File: config.mk
export PLATFORM = ihp-sg13g2
export DESIGN_NAME = fft_stage_seq_flat
export DESIGN_NICKNAME = d
export VERILOG_FILES = /design/src/rtl/fft_stage_seq_if.sv /design/src/rtl/fft_stage_seq.sv /design/src/flat_wrapper.sv
export SDC_FILE = /design/constraint.sdc
export NUM_CORES = 1
export LEC_CHECK = 0
export BUFFER_PORTS_ARGS = -buffer_cell sg13g2_buf_2
export CORE_ASPECT_RATIO = 1.5
export CORE_UTILIZATION = 57
export CTS_CLUSTER_DIAMETER = 50
export DETAILED_ROUTE_END_ITERATION = 8
export PLACE_DENSITY = 0.81
export SLEW_MARGIN = 20
export SYNTH_ARGS = -nofsm -noshare
export SYNTH_HDL_FRONTEND = slang
export SYNTH_SLANG_ARGS = --single-unit
File: constraint.sdc
create_clock -name clk -period 1.2 [get_ports clk]
set_input_delay 0.24 -clock clk [delete_from_list [all_inputs] [get_ports clk]]
set_output_delay 0.24 -clock clk [all_outputs]
set_load 0.01 [all_outputs]
File: src/rtl/fft_stage_seq_if.sv
// Handshake and status bundle for the FFT stage sequencer.
// The master drives the frame-valid strobe; the slave (the sequencer) returns
// per-stage enables, twiddle indices and frame status.
interface fft_stage_seq_if #(
  parameter int unsigned NUM_STAGES = 3
);

  logic                      in_valid;
  logic [NUM_STAGES-1:0]     stage_valid;
  logic [NUM_STAGES*5-1:0]   stage_idx;
  logic                      frame_done;
  logic                      busy;
  logic                      err_short;
  logic [7:0]                frame_cnt;

  modport master (
    output in_valid,
    input  stage_valid,
    input  stage_idx,
    input  frame_done,
    input  busy,
    input  err_short,
    input  frame_cnt
  );

  modport slave (
    input  in_valid,
    output stage_valid,
    output stage_idx,
    output frame_done,
    output busy,
    output err_short,
    output frame_cnt
  );

endinterface

File: src/rtl/fft_stage_seq.sv
// Butterfly stage sequencer for a streaming FFT.
// Counts incoming samples into frames, carries {valid, idx, tag} down a shift
// pipeline and taps it once per stage to drive bfly/twiddle enables and the
// twiddle address. A short frame is cancelled by tag so an older, complete
// frame still in flight drains untouched.
module fft_stage_seq #(
  parameter int unsigned FRAME_LEN  = 32,
  parameter int unsigned NUM_STAGES = 3,
  parameter int unsigned STAGE_LAT  = 2
) (
  input logic            clk,
  input logic            rstn,
  fft_stage_seq_if.slave bus
);

  localparam int unsigned      IDX_W    = 5;
  localparam int unsigned      DEPTH    = NUM_STAGES * STAGE_LAT;
  localparam logic [IDX_W-1:0] LAST_IDX = IDX_W'(FRAME_LEN - 1);

  localparam logic [1:0] StIdle  = 2'd0;
  localparam logic [1:0] StRun   = 2'd1;
  localparam logic [1:0] StDrain = 2'd2;

  logic [1:0]       state_q, state_d;
  logic [IDX_W-1:0] in_cnt_q, in_cnt_d;
  logic             tag_q, tag_d;

  logic             accept;
  logic             abort;
  logic [IDX_W-1:0] acc_idx;

  // Shift pipeline; entry 0 is written on the accepting edge.
  logic [DEPTH-1:0]            pv_q, pv_d, pv_live;
  logic [DEPTH-1:0]            ptag_q, ptag_d;
  logic [DEPTH-1:0][IDX_W-1:0] pidx_q, pidx_d;

  // Registered per-stage outputs, one tap each.
  logic [NUM_STAGES-1:0]            ov_q, ov_d;
  logic [NUM_STAGES-1:0][IDX_W-1:0] oidx_q, oidx_d;

  logic       done_q, done_d;
  logic       err_q;
  logic [7:0] cnt_q;

  // Frame FSM: decides acceptance, sample index, abort and next state.
  always_comb begin
    state_d  = state_q;
    in_cnt_d = in_cnt_q;
    tag_d    = tag_q;
    accept   = 1'b0;
    abort    = 1'b0;
    acc_idx  = in_cnt_q;

    unique case (state_q)
      StIdle: begin
        // The cycle that reports an abort never starts a new frame.
        if (bus.in_valid && !err_q) begin
          accept  = 1'b1;
          acc_idx = '0;
        end
      end
      StRun: begin
        if (bus.in_valid) begin
          accept = 1'b1;
        end else if (in_cnt_q != '0) begin
          abort = 1'b1;
        end else begin
          // Frame finished on the previous edge and no follow-on frame.
          state_d = StDrain;
        end
      end
      StDrain: begin
        if (bus.in_valid) begin
          accept  = 1'b1;
          acc_idx = '0;
        end else if (!(|pv_q)) begin
          state_d = StIdle;
        end
      end
      default: begin
        state_d = StIdle;
      end
    endcase

    if (accept) begin
      state_d = StRun;
      if (acc_idx == LAST_IDX) begin
        // in_cnt of 0 in RUN marks a frame boundary, not a short frame.
        in_cnt_d = '0;
        tag_d    = ~tag_q;
      end else begin
        in_cnt_d = acc_idx + 1'b1;
      end
    end

    if (abort) begin
      state_d  = StIdle;
      in_cnt_d = '0;
    end
  end

  // Entry 0 of the pipeline takes the accepted sample with the current tag.
  always_comb begin
    pv_d[0]   = accept;
    pidx_d[0] = acc_idx;
    ptag_d[0] = tag_q;
  end

  for (genvar i = 0; i < DEPTH; i++) begin : g_live
    // On abort, drop every entry carrying the aborted frame's tag.
    always_comb begin
      pv_live[i] = pv_q[i] & ~(abort & (ptag_q[i] == tag_q));
    end
  end

  for (genvar i = 1; i < DEPTH; i++) begin : g_shift
    // Plain shift of {valid, idx, tag} by one entry per cycle.
    always_comb begin
      pv_d[i]   = pv_live[i-1];
      pidx_d[i] = pidx_q[i-1];
      ptag_d[i] = ptag_q[i-1];
    end
  end

  for (genvar s = 0; s < NUM_STAGES; s++) begin : g_tap
    localparam int unsigned TAP = (s + 1) * STAGE_LAT - 1;

    // Stage output is the tap one entry before the stage boundary, registered.
    always_comb begin
      ov_d[s]   = pv_live[TAP];
      oidx_d[s] = pv_live[TAP] ? pidx_q[TAP] : '0;
    end

    assign bus.stage_idx[s*IDX_W +: IDX_W] = oidx_q[s];
  end

  // Frame completes when the last stage is about to emit the final index.
  always_comb begin
    done_d = ov_d[NUM_STAGES-1] && (oidx_d[NUM_STAGES-1] == LAST_IDX);
  end

  // State, pipeline and registered outputs with synchronous reset.
  always_ff @(posedge clk) begin
    if (!rstn) begin
      state_q  <= StIdle;
      in_cnt_q <= '0;
      tag_q    <= 1'b0;
      pv_q     <= '0;
      ptag_q   <= '0;
      pidx_q   <= '0;
      ov_q     <= '0;
      oidx_q   <= '0;
      done_q   <= 1'b0;
      err_q    <= 1'b0;
      cnt_q    <= '0;
    end else begin
      state_q  <= state_d;
      in_cnt_q <= in_cnt_d;
      tag_q    <= tag_d;
      pv_q     <= pv_d;
      ptag_q   <= ptag_d;
      pidx_q   <= pidx_d;
      ov_q     <= ov_d;
      oidx_q   <= oidx_d;
      done_q   <= done_d;
      err_q    <= abort;
      cnt_q    <= cnt_q + {7'd0, done_d};
    end
  end

  assign bus.stage_valid = ov_q;
  assign bus.frame_done  = done_q;
  assign bus.err_short   = err_q;
  assign bus.frame_cnt   = cnt_q;
  // Output registers are not counted: DRAIN ends as soon as the shift pipe empties.
  assign bus.busy        = (state_q != StIdle) | (|pv_q);

endmodule

File: src/flat_wrapper.sv
// flat-port wrapper written by rule: the top's interface ports become plain ports
module fft_stage_seq_flat 
#(
  parameter int unsigned FRAME_LEN  = 32,
  parameter int unsigned NUM_STAGES = 3,
  parameter int unsigned STAGE_LAT  = 2
)
  (clk, rstn, bus_in_valid, bus_stage_valid, bus_stage_idx, bus_frame_done, bus_busy, bus_err_short, bus_frame_cnt);
  fft_stage_seq_if #(.NUM_STAGES(NUM_STAGES)) bus_i ();
  input logic clk;
  input logic rstn;
  input wire logic [$bits(bus_i.in_valid)-1:0] bus_in_valid;
  output wire logic [$bits(bus_i.stage_valid)-1:0] bus_stage_valid;
  output wire logic [$bits(bus_i.stage_idx)-1:0] bus_stage_idx;
  output wire logic [$bits(bus_i.frame_done)-1:0] bus_frame_done;
  output wire logic [$bits(bus_i.busy)-1:0] bus_busy;
  output wire logic [$bits(bus_i.err_short)-1:0] bus_err_short;
  output wire logic [$bits(bus_i.frame_cnt)-1:0] bus_frame_cnt;
  assign bus_i.in_valid = bus_in_valid;
  assign bus_stage_valid = bus_i.stage_valid;
  assign bus_stage_idx = bus_i.stage_idx;
  assign bus_frame_done = bus_i.frame_done;
  assign bus_busy = bus_i.busy;
  assign bus_err_short = bus_i.err_short;
  assign bus_frame_cnt = bus_i.frame_cnt;
  fft_stage_seq #(.FRAME_LEN(FRAME_LEN), .NUM_STAGES(NUM_STAGES), .STAGE_LAT(STAGE_LAT)) u_core (.clk(clk), .rstn(rstn), .bus(bus_i));
endmodule
File: ihp-sg13g2_excerpts/config.mk
# Excerpt of ihp-sg13g2/config.mk
# The design's config.mk overrides what is set with ?=.
export DONT_USE_CELLS += \
sg13g2_lgcp_1 \
sg13g2_sighold \
sg13g2_slgcp_1 \
sg13g2_dfrbp_2
export IO_PLACER_V ?= Metal2
export IO_PLACER_H ?= Metal3
export MIN_ROUTING_LAYER    ?= Metal2
export MAX_ROUTING_LAYER    ?= Metal5
File: ihp-sg13g2_excerpts/tech.lef
# Excerpt of ihp-sg13g2/lef/sg13g2_tech.lef
LAYER Metal2
  TYPE ROUTING ;
  DIRECTION VERTICAL ;
  PITCH 0.48 ;
  WIDTH 0.20 ;
END Metal2
LAYER Metal3
  TYPE ROUTING ;
  DIRECTION HORIZONTAL ;
  PITCH 0.42 ;
  WIDTH 0.20 ;
END Metal3
LAYER Metal4
  TYPE ROUTING ;
  DIRECTION VERTICAL ;
  PITCH 0.48 ;
  WIDTH 0.20 ;
END Metal4
LAYER Metal5
  TYPE ROUTING ;
  DIRECTION HORIZONTAL ;
  PITCH 0.42 ;
  WIDTH 0.20 ;
END Metal5
# Excerpt of ihp-sg13g2/lef/sg13g2_stdcell.lef
SITE CoreSite
  CLASS CORE ;
  SIZE 0.48 BY 3.78 ;
END CoreSite
File: ihp-sg13g2_excerpts/setRC.tcl
# Excerpt of ihp-sg13g2/setRC.tcl
# Resistance in kohm and capacitance in pF, per um of wire. Final timing uses extracted values instead.
set_layer_rc -layer Metal2 -resistance 2.53519E-03 -capacitance 1.69121E-04
set_layer_rc -layer Metal3 -resistance 1.54329E-03 -capacitance 1.82832E-04
set_layer_rc -layer Metal4 -resistance 6.31424E-04 -capacitance 1.66454E-04
set_layer_rc -layer Metal5 -resistance 6.84051E-04 -capacitance 8.57431E-05
set_wire_rc -signal -resistance 2.07259E-03 -capacitance 1.73072E-04
set_wire_rc -clock -resistance 2.48603E-03 -capacitance 1.44812E-04
File: ihp-sg13g2_excerpts/cells.lib
/* Excerpt of the cell library that the flow read, with its values unchanged. It holds, for a
   selection of cell families, the type with the most instances after synthesis of run 1. Some cells
   of the worst setup path after layout of run 1 are included. Delay tables are given for some arcs
   of that path. Everything else is left out. */
/* ihp-sg13g2/lib/sg13g2_stdcell_typ_1p20V_25C.lib */
library (sg13g2_stdcell_typ_1p20V_25C) {
  delay_model : table_lookup;
  capacitive_load_unit (1,pf);
  leakage_power_unit : "1pW";
  time_unit : "1ns";
  voltage_unit : "1V";
  nom_temperature : 25;
  nom_voltage : 1.2;
  operating_conditions (sg13g2_stdcell_typ_1p20V_25C) {
    process : 1;
    temperature : 25;
    voltage : 1.2;
  }
  lu_table_template (TIMING_DELAY_7x7ds1) {
    variable_1 : input_net_transition;
    variable_2 : total_output_net_capacitance;
  }
  cell (sg13g2_a21oi_1) {
    area : 9.072;
    cell_leakage_power : 114.477;
    pin (Y) {
      direction : "output";
      function : "!((A1*A2)+B1)";
    }
    pin (A1) {
      direction : "input";
      capacitance : 0.00301392;
      rise_capacitance : 0.00298592;
      fall_capacitance : 0.00304192;
    }
    pin (A2) {
      direction : "input";
      capacitance : 0.00304949;
      rise_capacitance : 0.00309582;
      fall_capacitance : 0.00300316;
    }
    pin (B1) {
      direction : "input";
      capacitance : 0.00287829;
      rise_capacitance : 0.0029488;
      fall_capacitance : 0.00280779;
    }
  }
  cell (sg13g2_and2_1) {
    area : 9.072;
    cell_leakage_power : 137.61;
    pin (X) {
      direction : "output";
      function : "(A*B)";
    }
    pin (A) {
      direction : "input";
      capacitance : 0.00254256;
      rise_capacitance : 0.00254437;
      fall_capacitance : 0.00254074;
    }
    pin (B) {
      direction : "input";
      capacitance : 0.00253612;
      rise_capacitance : 0.0025895;
      fall_capacitance : 0.00248274;
    }
  }
  cell (sg13g2_buf_2) {
    area : 9.072;
    pin (X) {
      direction : "output";
      function : "A";
      timing () {
        related_pin : "A";
        timing_sense : positive_unate;
        timing_type : combinational;
        cell_fall (TIMING_DELAY_7x7ds1) {
          index_1 ("0.0186, 0.0966, 0.174, 0.3294, 0.6408, 1.263, 2.5074");
          index_2 ("0.001, 0.0468, 0.078, 0.1296, 0.216, 0.36, 0.6");
          values ( \
            "0.0610477, 0.122568, 0.157706, 0.215185, 0.311077, 0.470558, 0.736255", \
            "0.0973287, 0.160149, 0.195372, 0.252816, 0.348678, 0.508213, 0.773823", \
            "0.121182, 0.185907, 0.221283, 0.278717, 0.374545, 0.533945, 0.799671", \
            "0.154834, 0.224317, 0.259635, 0.317004, 0.4127, 0.572011, 0.837483", \
            "0.200369, 0.278554, 0.314848, 0.371552, 0.466412, 0.625818, 0.890958", \
            "0.25536, 0.348347, 0.386094, 0.442896, 0.537948, 0.696205, 0.961124", \
            "0.323575, 0.436744, 0.478766, 0.539276, 0.635419, 0.794093, 1.05872" \
          );
        }
      }
    }
    pin (A) {
      direction : "input";
      capacitance : 0.00261926;
      rise_capacitance : 0.002663;
      fall_capacitance : 0.00257552;
    }
  }
  cell (sg13g2_dfrbpq_1) {
    area : 48.9888;
    cell_leakage_power : 510.516;
    pin (Q) {
      direction : "output";
      function : "IQ";
    }
    pin (CLK) {
      direction : "input";
      capacitance : 0.00276968;
      rise_capacitance : 0.00296935;
      fall_capacitance : 0.00253673;
    }
    pin (D) {
      direction : "input";
      capacitance : 0.00141962;
      rise_capacitance : 0.00140953;
      fall_capacitance : 0.00142972;
    }
    pin (RESET_B) {
      direction : "input";
      capacitance : 0.00508666;
      rise_capacitance : 0.00509659;
      fall_capacitance : 0.00507838;
    }
    ff (IQ,IQN) {
      clear : "RESET_B'";
      clocked_on : "CLK";
      next_state : "D";
    }
  }
  cell (sg13g2_nand2_2) {
    area : 10.8864;
    pin (Y) {
      direction : "output";
      function : "!(A*B)";
      timing () {
        related_pin : "B";
        timing_sense : negative_unate;
        timing_type : combinational;
        cell_fall (TIMING_DELAY_7x7ds1) {
          index_1 ("0.0186, 0.0966, 0.174, 0.3294, 0.6408, 1.263, 2.5074");
          index_2 ("0.001, 0.0468, 0.078, 0.1296, 0.216, 0.36, 0.6");
          values ( \
            "0.0335398, 0.133185, 0.199677, 0.309473, 0.493418, 0.799786, 1.31017", \
            "0.0573555, 0.170153, 0.237361, 0.347459, 0.53152, 0.838136, 1.34871", \
            "0.0707263, 0.201703, 0.271956, 0.383336, 0.567648, 0.874229, 1.38559", \
            "0.0874377, 0.253501, 0.332187, 0.450887, 0.638709, 0.946017, 1.45676", \
            "0.109149, 0.33448, 0.431088, 0.567201, 0.771483, 1.08904, 1.60204", \
            "0.141235, 0.454795, 0.580609, 0.752435, 0.993675, 1.34648, 1.8855", \
            "0.190172, 0.620193, 0.797667, 1.02807, 1.33693, 1.76615, 2.37824" \
          );
        }
      }
    }
    pin (A) {
      direction : "input";
      capacitance : 0.00559162;
      rise_capacitance : 0.00568422;
      fall_capacitance : 0.00549903;
    }
    pin (B) {
      direction : "input";
      capacitance : 0.00571313;
      rise_capacitance : 0.00595231;
      fall_capacitance : 0.00547395;
    }
  }
  cell (sg13g2_nor2_1) {
    area : 7.2576;
    cell_leakage_power : 82.9235;
    pin (Y) {
      direction : "output";
      function : "!(A+B)";
    }
    pin (A) {
      direction : "input";
      capacitance : 0.00304068;
      rise_capacitance : 0.00301218;
      fall_capacitance : 0.00306918;
    }
    pin (B) {
      direction : "input";
      capacitance : 0.00291906;
      rise_capacitance : 0.00299277;
      fall_capacitance : 0.00284534;
    }
  }
  cell (sg13g2_nor4_2) {
    area : 21.7728;
    pin (Y) {
      direction : "output";
      function : "!(A+B+C+D)";
      timing () {
        related_pin : "A";
        timing_sense : negative_unate;
        timing_type : combinational;
        cell_rise (TIMING_DELAY_7x7ds1) {
          index_1 ("0.0186, 0.0966, 0.174, 0.3294, 0.6408, 1.263, 2.5074");
          index_2 ("0.001, 0.0468, 0.078, 0.1296, 0.216, 0.36, 0.6");
          values ( \
            "0.111204, 0.386114, 0.570494, 0.875226, 1.38517, 2.23498, 3.65122", \
            "0.13666, 0.41212, 0.597162, 0.9026, 1.41326, 2.26325, 3.67965", \
            "0.153314, 0.431654, 0.616906, 0.92241, 1.43355, 2.28362, 3.69974", \
            "0.175937, 0.465974, 0.651832, 0.95763, 1.47227, 2.31937, 3.73643", \
            "0.202236, 0.523651, 0.715443, 1.02435, 1.53574, 2.3867, 3.80406", \
            "0.226634, 0.61119, 0.819002, 1.14323, 1.66535, 2.51877, 3.93516", \
            "0.251214, 0.738489, 0.981652, 1.3404, 1.89618, 2.77534, 4.20275" \
          );
        }
      }
    }
    pin (A) {
      direction : "input";
      capacitance : 0.00575888;
      rise_capacitance : 0.00569235;
      fall_capacitance : 0.0058254;
    }
    pin (B) {
      direction : "input";
      capacitance : 0.00571716;
      rise_capacitance : 0.00569981;
      fall_capacitance : 0.0057345;
    }
    pin (C) {
      direction : "input";
      capacitance : 0.00567206;
      rise_capacitance : 0.00570015;
      fall_capacitance : 0.00564397;
    }
    pin (D) {
      direction : "input";
      capacitance : 0.00553397;
      rise_capacitance : 0.00571868;
      fall_capacitance : 0.00534926;
    }
  }
}
== Use of the excerpt's cells after synthesis of run 1 ==
{| class="wikitable"
|+ Instances and area
! library cell !! count !! area of all instances (um^2)
|-
| dfrbpq_1 || 76 || 3723.1
|-
| and2_1 || 40 || 362.9
|-
| nor2_1 || 29 || 210.5
|-
| a21oi_1 || 15 || 136.1
|-
| buf_2 || 3 || 27.2
|-
| nor4_2 || 1 || 21.8
|-
| other types (25) || 105 || 1088.6
|-
| total || 269 || 5570.2
|}

== Worst setup path after layout of run 1, arc by arc ==
Extracted parasitics: loads include the wires, and delays are computed at the effective capacitance, not at the whole load.

* Kind: flip-flop to output port
* Launch clock arrival: 0.3258 ns

{| class="wikitable"
|+ Arc by arc
! library cell !! pins !! edges !! wire delay to the input (ns) !! input slew (ns) !! load capacitance (pF) !! arc delay (ns) !! arrival at the output (ns)
|-
| dfrbpq_2 || CLK -> Q || rise -> fall || 0.0000 || 0.0321 || 0.0107 || 0.1864 || 0.5122
|-
| nor4_2 || A -> Y || fall -> rise || 0.0001 || 0.0300 || 0.0109 || 0.1744 || 0.6867
|-
| nand2_2 || B -> Y || rise -> fall || 0.0003 || 0.1501 || 0.0073 || 0.0838 || 0.7707
|-
| or3_1 || C -> X || fall -> fall || 0.0001 || 0.0472 || 0.0034 || 0.1310 || 0.9018
|-
| buf_2 || A -> X || fall -> fall || 0.0000 || 0.0350 || 0.0160 || 0.0887 || 0.9906
|}

* Arrival: 0.9908 ns
* Data required time: 0.9600 ns
* Slack: -0.0308 ns

==> metrics.yaml, run 1 <==
tightest_slew_ns: 0.244
drt_first_pass_iters: 4
synthTopCellsByArea: "dfrbpq_1, and2_1, nor2_1"
n_tap_cell: 0
dp_hpwl_um: 6050
cts_root_buf: "buf_4"
final_max_slew_viol_count: 0
critPathTopFamily: "simple AND/OR/NAND/NOR gates"
overflow: 0
pre_cts_slack_ns: 0.118
rsz0062_at_grt: "yes"
multi_input_area_um2: 1670
wire_per_inst_um: 19.6
clk_latency_ns: 0.33
cts.sinks: 76
grt_pass1_vias: 2089
seqPwrFrac_pct: 65.8
slowest_stage: "dfrbpq_2"
reg2reg_to: "u_core.state_q[1]"
rows: 31
synth-seq-cells: 76
finalWorstSetupSlack_ns: -0.0308
gr-usage-all-layers_pct: 6.80
drc: 0
status: "finished, violations left"
clock_tree.buffer_depth: 2
crit_type: "flip-flop to output port"
die_x_um: 116
gp_congestion: 0.489
grt_use_metal3_pct: 8.23
startpoint_type: "flip-flop"
cp-startpoint: "u_core.bus.stage_valid[0]"
internal_power_mw: 4.52
cts_htree_levels: 4
avgSynthCellArea_um2: 20.7
ios: 32
synth_top_area_share_pct: 66.8
start_util_pct: 59.3
grt_antenna_before_repair: 0
coreArea_um2: 9390
wirelength_um: 7970
dpl.cell_count: 376
holdCritPathClass: "primary input to flip-flop"
drt-initial-drc-count: 60
finalHoldViolations: 0
period_share_pct: 103
combPwrFrac_pct: 3.1
drive_above_1_share_pct: 16.2
insertedDiodeCount: 0
yosysSeqAreaShare_pct: 66.8
grt_use_metal2_pct: 20.8
p_sw_share_pct: 14.1
max_clock_freq_mhz: 812
worst_setup_path_end_kind: "output port"
power.switching_mw: 0.742
use_metal4_pct: 0.162
clkTransAtPathRegs_ns: 0.03
yosysTopAreaCell: "dfrbpq_1"
synth.distinct_cells: 31
cp_max_fo: 2
rr_worst_depth: 11
dieHeight_um: 156
die-area_um2: 18100
worstReg2RegStart: "u_core.bus.stage_valid[0]"
violations: "fanout limit, setup timing"
syn2layout_area_growth_pct: 24.5
final_cells: 407
cts_tree: "done"
ys.flop_type: "dfrbpq_1"
syn_area_um2: 5570
vias_per_cell: 4.94
max-vdd-ir-drop_mv: 6.67
p_leak_nw: 198
cp_num_buf_inv: 1
relSlewSlack_pct: 90.3
ant_nets: 0
critical_path_depth: 4
setup_viol: 1
ff2ff_setup_slack_ns: 0.01
synthTopCellsByCount: "dfrbpq_1, and2_1, nor2_1, nor3_1"
max_stage_delay_ns: 0.19
crit_required_ns: 0.96
final_nets: 408
endpoint: "bus_busy"
max_cap_viol_count: 0
vias: 2009
grt_max_degree: 17
yosys_warnings: 1
cts-hold-fix-buffers: 0
crit_arrival_ns: 0.99
pwr-share-clk_pct: 31.1
fillCellCount: 384
cts_buffers: 17
path_cells: "nor4_2 > nand2_2 > or3_1 > buf_2"
drv_fanout: 1
port_buffers: 31
final-seq-area_um2: 3730
period_needed_ns: 1.23
post-synth-top-count-cell: "dfrbpq_1"
finClkSkew_ns: 0.00470
synthCells: 269
pwr_density_cell_nw_per_um2: 758
grt-busiest-layer: "Metal2"
grt_first_pass_wirelength_um: 13400
[how the worst min path moves through the flow]
stage	slack (ns)	startpoint	depth (start not counted)	to
6_report	0.15	rstn	3	u_core.bus.stage_valid[2]
5_1_grt	0.14	rstn	3	u_core.bus.stage_valid[2]
4_1_cts	0.14	rstn	3	u_core.bus.stage_valid[2]
3_5_place_dp	0.25	u_core.pidx_d[15]	1	u_core.pidx_d[20]
3_3_place_gp	0.25	u_core.pidx_d[25]	1	u_core.pidx_q[25]
2_1_floorplan	0.25	u_core.pidx_d[10]	2	u_core.pidx_d[15]
[cells in the final DEF (no fill, tap or decap), types with 2 or more instances in the layout]
| cell type | count |
|---|---|
| buf_4 | 2 |
| nand3_1 | 2 |
| a21oi_1 | 15 |
| tiehi | 76 |
| buf_1 | 19 |
| xnor2_1 | 7 |
| nor3_1 | 15 |
| xor2_1 | 3 |
| nor2b_1 | 2 |
| dfrbpq_2 | 3 |
| dfrbpq_1 | 73 |
| and4_1 | 3 |
| buf_2 | 35 |
| and3_1 | 2 |
| mux2_1 | 9 |
| buf_8 | 17 |
| nor3_2 | 3 |
| nand4_1 | 7 |
| or2_1 | 2 |
| inv_1 | 19 |
| nor4_2 | 2 |
| nand2_1 | 10 |
| and2_1 | 40 |
| a21oi_2 | 2 |
| nand2b_1 | 2 |
| nor2_1 | 28 |
[area by class of cell]
cell class / count / share of cell area [%]
Clock buffer: 17 / 5.65
Clock inverter: 4 / 0.314
Inverter: 15 / 1.18
Multi-Input combinational cell: 163 / 24.0
Sequential cell: 76 / 53.8
Tie cell: 76 / 7.95
Timing Repair Buffer: 56 / 7.11
[stage by stage]
step | setup TNS, ns | power (mW) | cell area (µm²) | hold WS, ns | utilization [%]
after floorplan | 0 | 3.58 | 6110 | 0.249 | -
after global placement | 0 | 3.62 | 6390 | 0.250 | 68.0
after detailed placement | 0 | 3.62 | 6390 | 0.251 | 68.0
after CTS | -0.0452 | 5.28 | 6890 | 0.140 | 73.4
after global routing | -0.163 | 5.42 | 6940 | 0.143 | 73.8
final | -0.0308 | 5.26 | 6940 | 0.152 | 73.8
[sequential cells by signal, indices dropped and copies added (netlist names)]
name and flops:
u_core.bus.err_short 1, u_core.bus.frame_cnt 8, u_core.bus.stage_valid 3, u_core.bus.frame_done 1, u_core.ptag_q 6, u_core.state_q 2
u_core.pv_q 4, u_core.tag_q 1, u_core.pidx_q 5, u_core.pidx_d 25, u_core.bus.stage_idx 15, u_core.in_cnt_q 5
[worst reg2reg max path: stages (launching register included)]
cell	delay, ns
dfrbpq_2	0.19
nor4_2	0.17
nand2_2	0.08
buf_1	0.08
buf_1	0.07
buf_1	0.06
buf_1	0.06
buf_1	0.06
buf_1	0.06
buf_2	0.07
o21ai_1	0.09
a21oi_1	0.08
[logic make-up after synthesis]
family | share of synthesized area [%]
DFF | 66.8
AOI/OAI and AO/OA | 3.62
other | 0.130
and+or+nand+nor | 20.2
muxes | 2.93
xor gates and xnor gates | 2.61
buffers and inverters | 3.68
[power by group through the flow]
| stage | registers [mW] | logic [mW] | clock network, mW |
|---|---|---|---|
| global placement | 3.49 | 0.126 | 0 |
| detailed placement | 3.49 | 0.129 | 0 |
| finish | 3.46 | 0.164 | 1.64 |
| CTS | 3.46 | 0.146 | 1.68 |
| global route | 3.46 | 0.186 | 1.78 |
| floorplan | 3.49 | 0.0940 | 0 |
[what timing repair did]
item | CTS | global route
hold endpoints to repair | 0 | 0
setup buffers | 10 | 1
resized for setup | 5 | 5
pin swaps | 2 | 5
setup endpoints to repair | 1 | 12
[per-layer routing]
layer | wire [µm] | vias up
Metal1 | - | 1143
Metal2 | 5240 | 834
Metal3 | 2580 | 32
Metal4 | 145 | 0
Metal5 | 0 | -
(Power assumes the default switching activity.)
==> run 2: changes to the inputs <==
--- a/config.mk
+++ b/config.mk
@@ -7,11 +7,14 @@
 export LEC_CHECK = 0
 export BUFFER_PORTS_ARGS = -buffer_cell sg13g2_buf_2
 export CORE_ASPECT_RATIO = 1.5
+export CORE_MARGIN = 18
 export CORE_UTILIZATION = 57
 export CTS_CLUSTER_DIAMETER = 50
 export DETAILED_ROUTE_END_ITERATION = 8
 export PLACE_DENSITY = 0.81
+export SETUP_SLACK_MARGIN = 0.5
 export SLEW_MARGIN = 20
 export SYNTH_ARGS = -nofsm -noshare
 export SYNTH_HDL_FRONTEND = slang
 export SYNTH_SLANG_ARGS = --single-unit
+export TNS_END_PERCENT = 1
==> metrics.yaml, run 2 (synthesis gave the netlist of run 1 again) <==
status: "finished, violations left"
violations: "fanout limit, setup timing"
power.switching_mw: 0.746  # +0.61%
period_share_pct: 103  # +0.71 points
clkTransAtPathRegs_ns: 0.03  # about the same
syn2layout_area_growth_pct: 29.9
coreArea_um2: 9390  # unchanged
rsz0062_at_grt: "yes"
p_leak_nw: 187  # -5.2%
pwr-share-clk_pct: 31.0  # about the same
vias: 2019  # +0.50%
internal_power_mw: 4.52  # about the same
max_clock_freq_mhz: 807  # -0.69%
rows: 31  # unchanged
final_util_pct: 77.0  # +3.2 points
crit_arrival_ns: 1.00  # about the same
grt_antenna_before_repair: 0  # unchanged
drv_fanout: 1  # unchanged
ff2ff_setup_slack_ns: 0.06  # +0.05 ns
drt_first_pass_iters: 4  # unchanged
die-area_um2: 18300  # +1.5%
cp_max_fo: 2  # unchanged
worstReg2RegStart: "u_core.in_cnt_q[2]"
vias_per_cell: 5.09  # +3.0%
drt-initial-drc-count: 106  # +77%
n_tap_cell: 0  # unchanged
cts-hold-fix-buffers: 0  # unchanged
seqPwrFrac_pct: 65.8  # about the same
finalWorstSetupSlack_ns: -0.0394  # -0.00855 ns
port_buffers: 31  # unchanged
wire_per_inst_um: 21.8  # +11%
gr-usage-all-layers_pct: 7.07  # +0.27 points
tightest_slew_ns: 0.353  # +0.109 ns
start_util_pct: 59.3  # unchanged
grt_pass1_vias: 2006  # -4.0%
cts_htree_levels: 4  # unchanged
p_sw_share_pct: 14.2  # +0.076 points
startpoint_type: "flip-flop"
die_x_um: 117  # +0.86%
final_cell_mix: "tiehi, dfrbpq_1, and2_1"
period_needed_ns: 1.24  # +0.00855 ns
cts_tree: "done"
combPwrFrac_pct: 3.2  # about the same
grt_max_degree: 17  # unchanged
min_from: "rstn"
ios: 32  # unchanged
finClkSkew_ns: 0.00428  # -0.000421 ns
dp_hpwl_um: 6280  # +3.8%
clk_latency_ns: 0.34  # about the same
dpl.cell_count: 375  # -0.27%
relSlewSlack_pct: 85.9  # -4.3 points
max_cap_viol_count: 0  # unchanged
cts_root_buf: "buf_4"
drive_above_1_share_pct: 28.5  # +12 points
largest_reg_flops: 25  # unchanged
cts.sinks: 76  # unchanged
overflow: 0  # unchanged
cts_buffers: 17  # unchanged
gp_congestion: 0.495  # +1.4%
pwr_density_cell_nw_per_um2: 727  # -4.1%
finalHoldViolations: 0  # unchanged
final_common_cell: "tiehi"
setup_viol: 1  # unchanged
final_max_slew_viol_count: 0  # unchanged
fillCellCount: 368  # -4.2%
holdCritPathClass: "primary input to flip-flop"
crit_type: "flip-flop to output port"
cp-startpoint: "u_core.pv_q[1]"
final_nets: 398  # -2.5%
insertedDiodeCount: 0  # unchanged
clock_tree.buffer_depth: 2  # unchanged
crit_required_ns: 0.96  # about the same
grt_first_pass_wirelength_um: 13600  # +1.3%
ant_nets: 0  # unchanged
final_cells: 397  # -2.5%
max-vdd-ir-drop_mv: 8.81  # +32%
dieHeight_um: 157  # +0.64%
worst_setup_path_end_kind: "output port"
wirelength_um: 8670  # +8.7%
drc: 0  # unchanged
-- run 2: cell count changes in the layout (fill, tap and decap cells not counted), sizes merged --
| cell | before | now |
|---|---|---|
| buf | 73 | 63 |
-- run 2: what timing repair did --
action                     4_1_cts  5_1_grt
setup buffers                    1        0
pin swaps                       46       47
setup endpoints to repair       74       79
gates resized for setup         57       14
-- run 2: critical path, cell delays in order (launching register included) --
cell	delay, ns
dfrbpq_2	0.19
nor4_2	0.17
nand2_2	0.08
or3_1	0.14
buf_2	0.09
-- run 2: routing by layer --
metal / global-route usage [%] / routed length, µm / vias up
Metal4: 0 / 146 / 0
Metal2: 22.3 / 5770 / 860
Metal3: 8.10 / 2750 / 36
Metal1: - / - / 1123
Metal5: 0 / 0 / -
-- run 2: through the flow --
step                      setup TNS [ns]  power (mW)  cell area [µm²]  setup WS, ns  hold WS (ns)
after global routing              -0.104        5.41             7240        -0.104         0.142
after detailed placement               0        3.62             6400        0.0664         0.251
after floorplan                        0        3.59             6130         0.247         0.249
after global placement                 0        3.62             6400         0.114         0.250
final                            -0.0394        5.26             7240       -0.0394         0.148
after CTS                        -0.0600        5.29             7160       -0.0600         0.139
-- run 2: worst paths after layout --
check | to | depth (start not counted)
setup / recovery | bus_busy | 4
hold / removal | u_core.bus.stage_valid[2] | 3
setup reg to reg | u_core.bus.frame_cnt[1] | 5
hold reg to reg | u_core.pidx_d[20] | 1
-- run 2: layout make-up --
class	count	area, µm²	share of cell area [%]
Multi-Input combinational cell	163	1860	25.7
Clock buffer	17	392	5.42
Timing Repair Buffer	46	581	8.02
Clock inverter	4	21.8	0.301
Tie cell	76	552	7.62
Inverter	15	81.6	1.13
Sequential cell	76	3750	51.9
-- run 2: power by group through the flow --
stage | clock (mW) | combinational (mW) | sequential [mW]
2_1_floorplan | 0 | 0.0960 | 3.49
5_1_grt | 1.76 | 0.187 | 3.46
3_3_place_gp | 0 | 0.126 | 3.49
4_1_cts | 1.67 | 0.153 | 3.46
3_5_place_dp | 0 | 0.128 | 3.49
6_report | 1.63 | 0.166 | 3.46
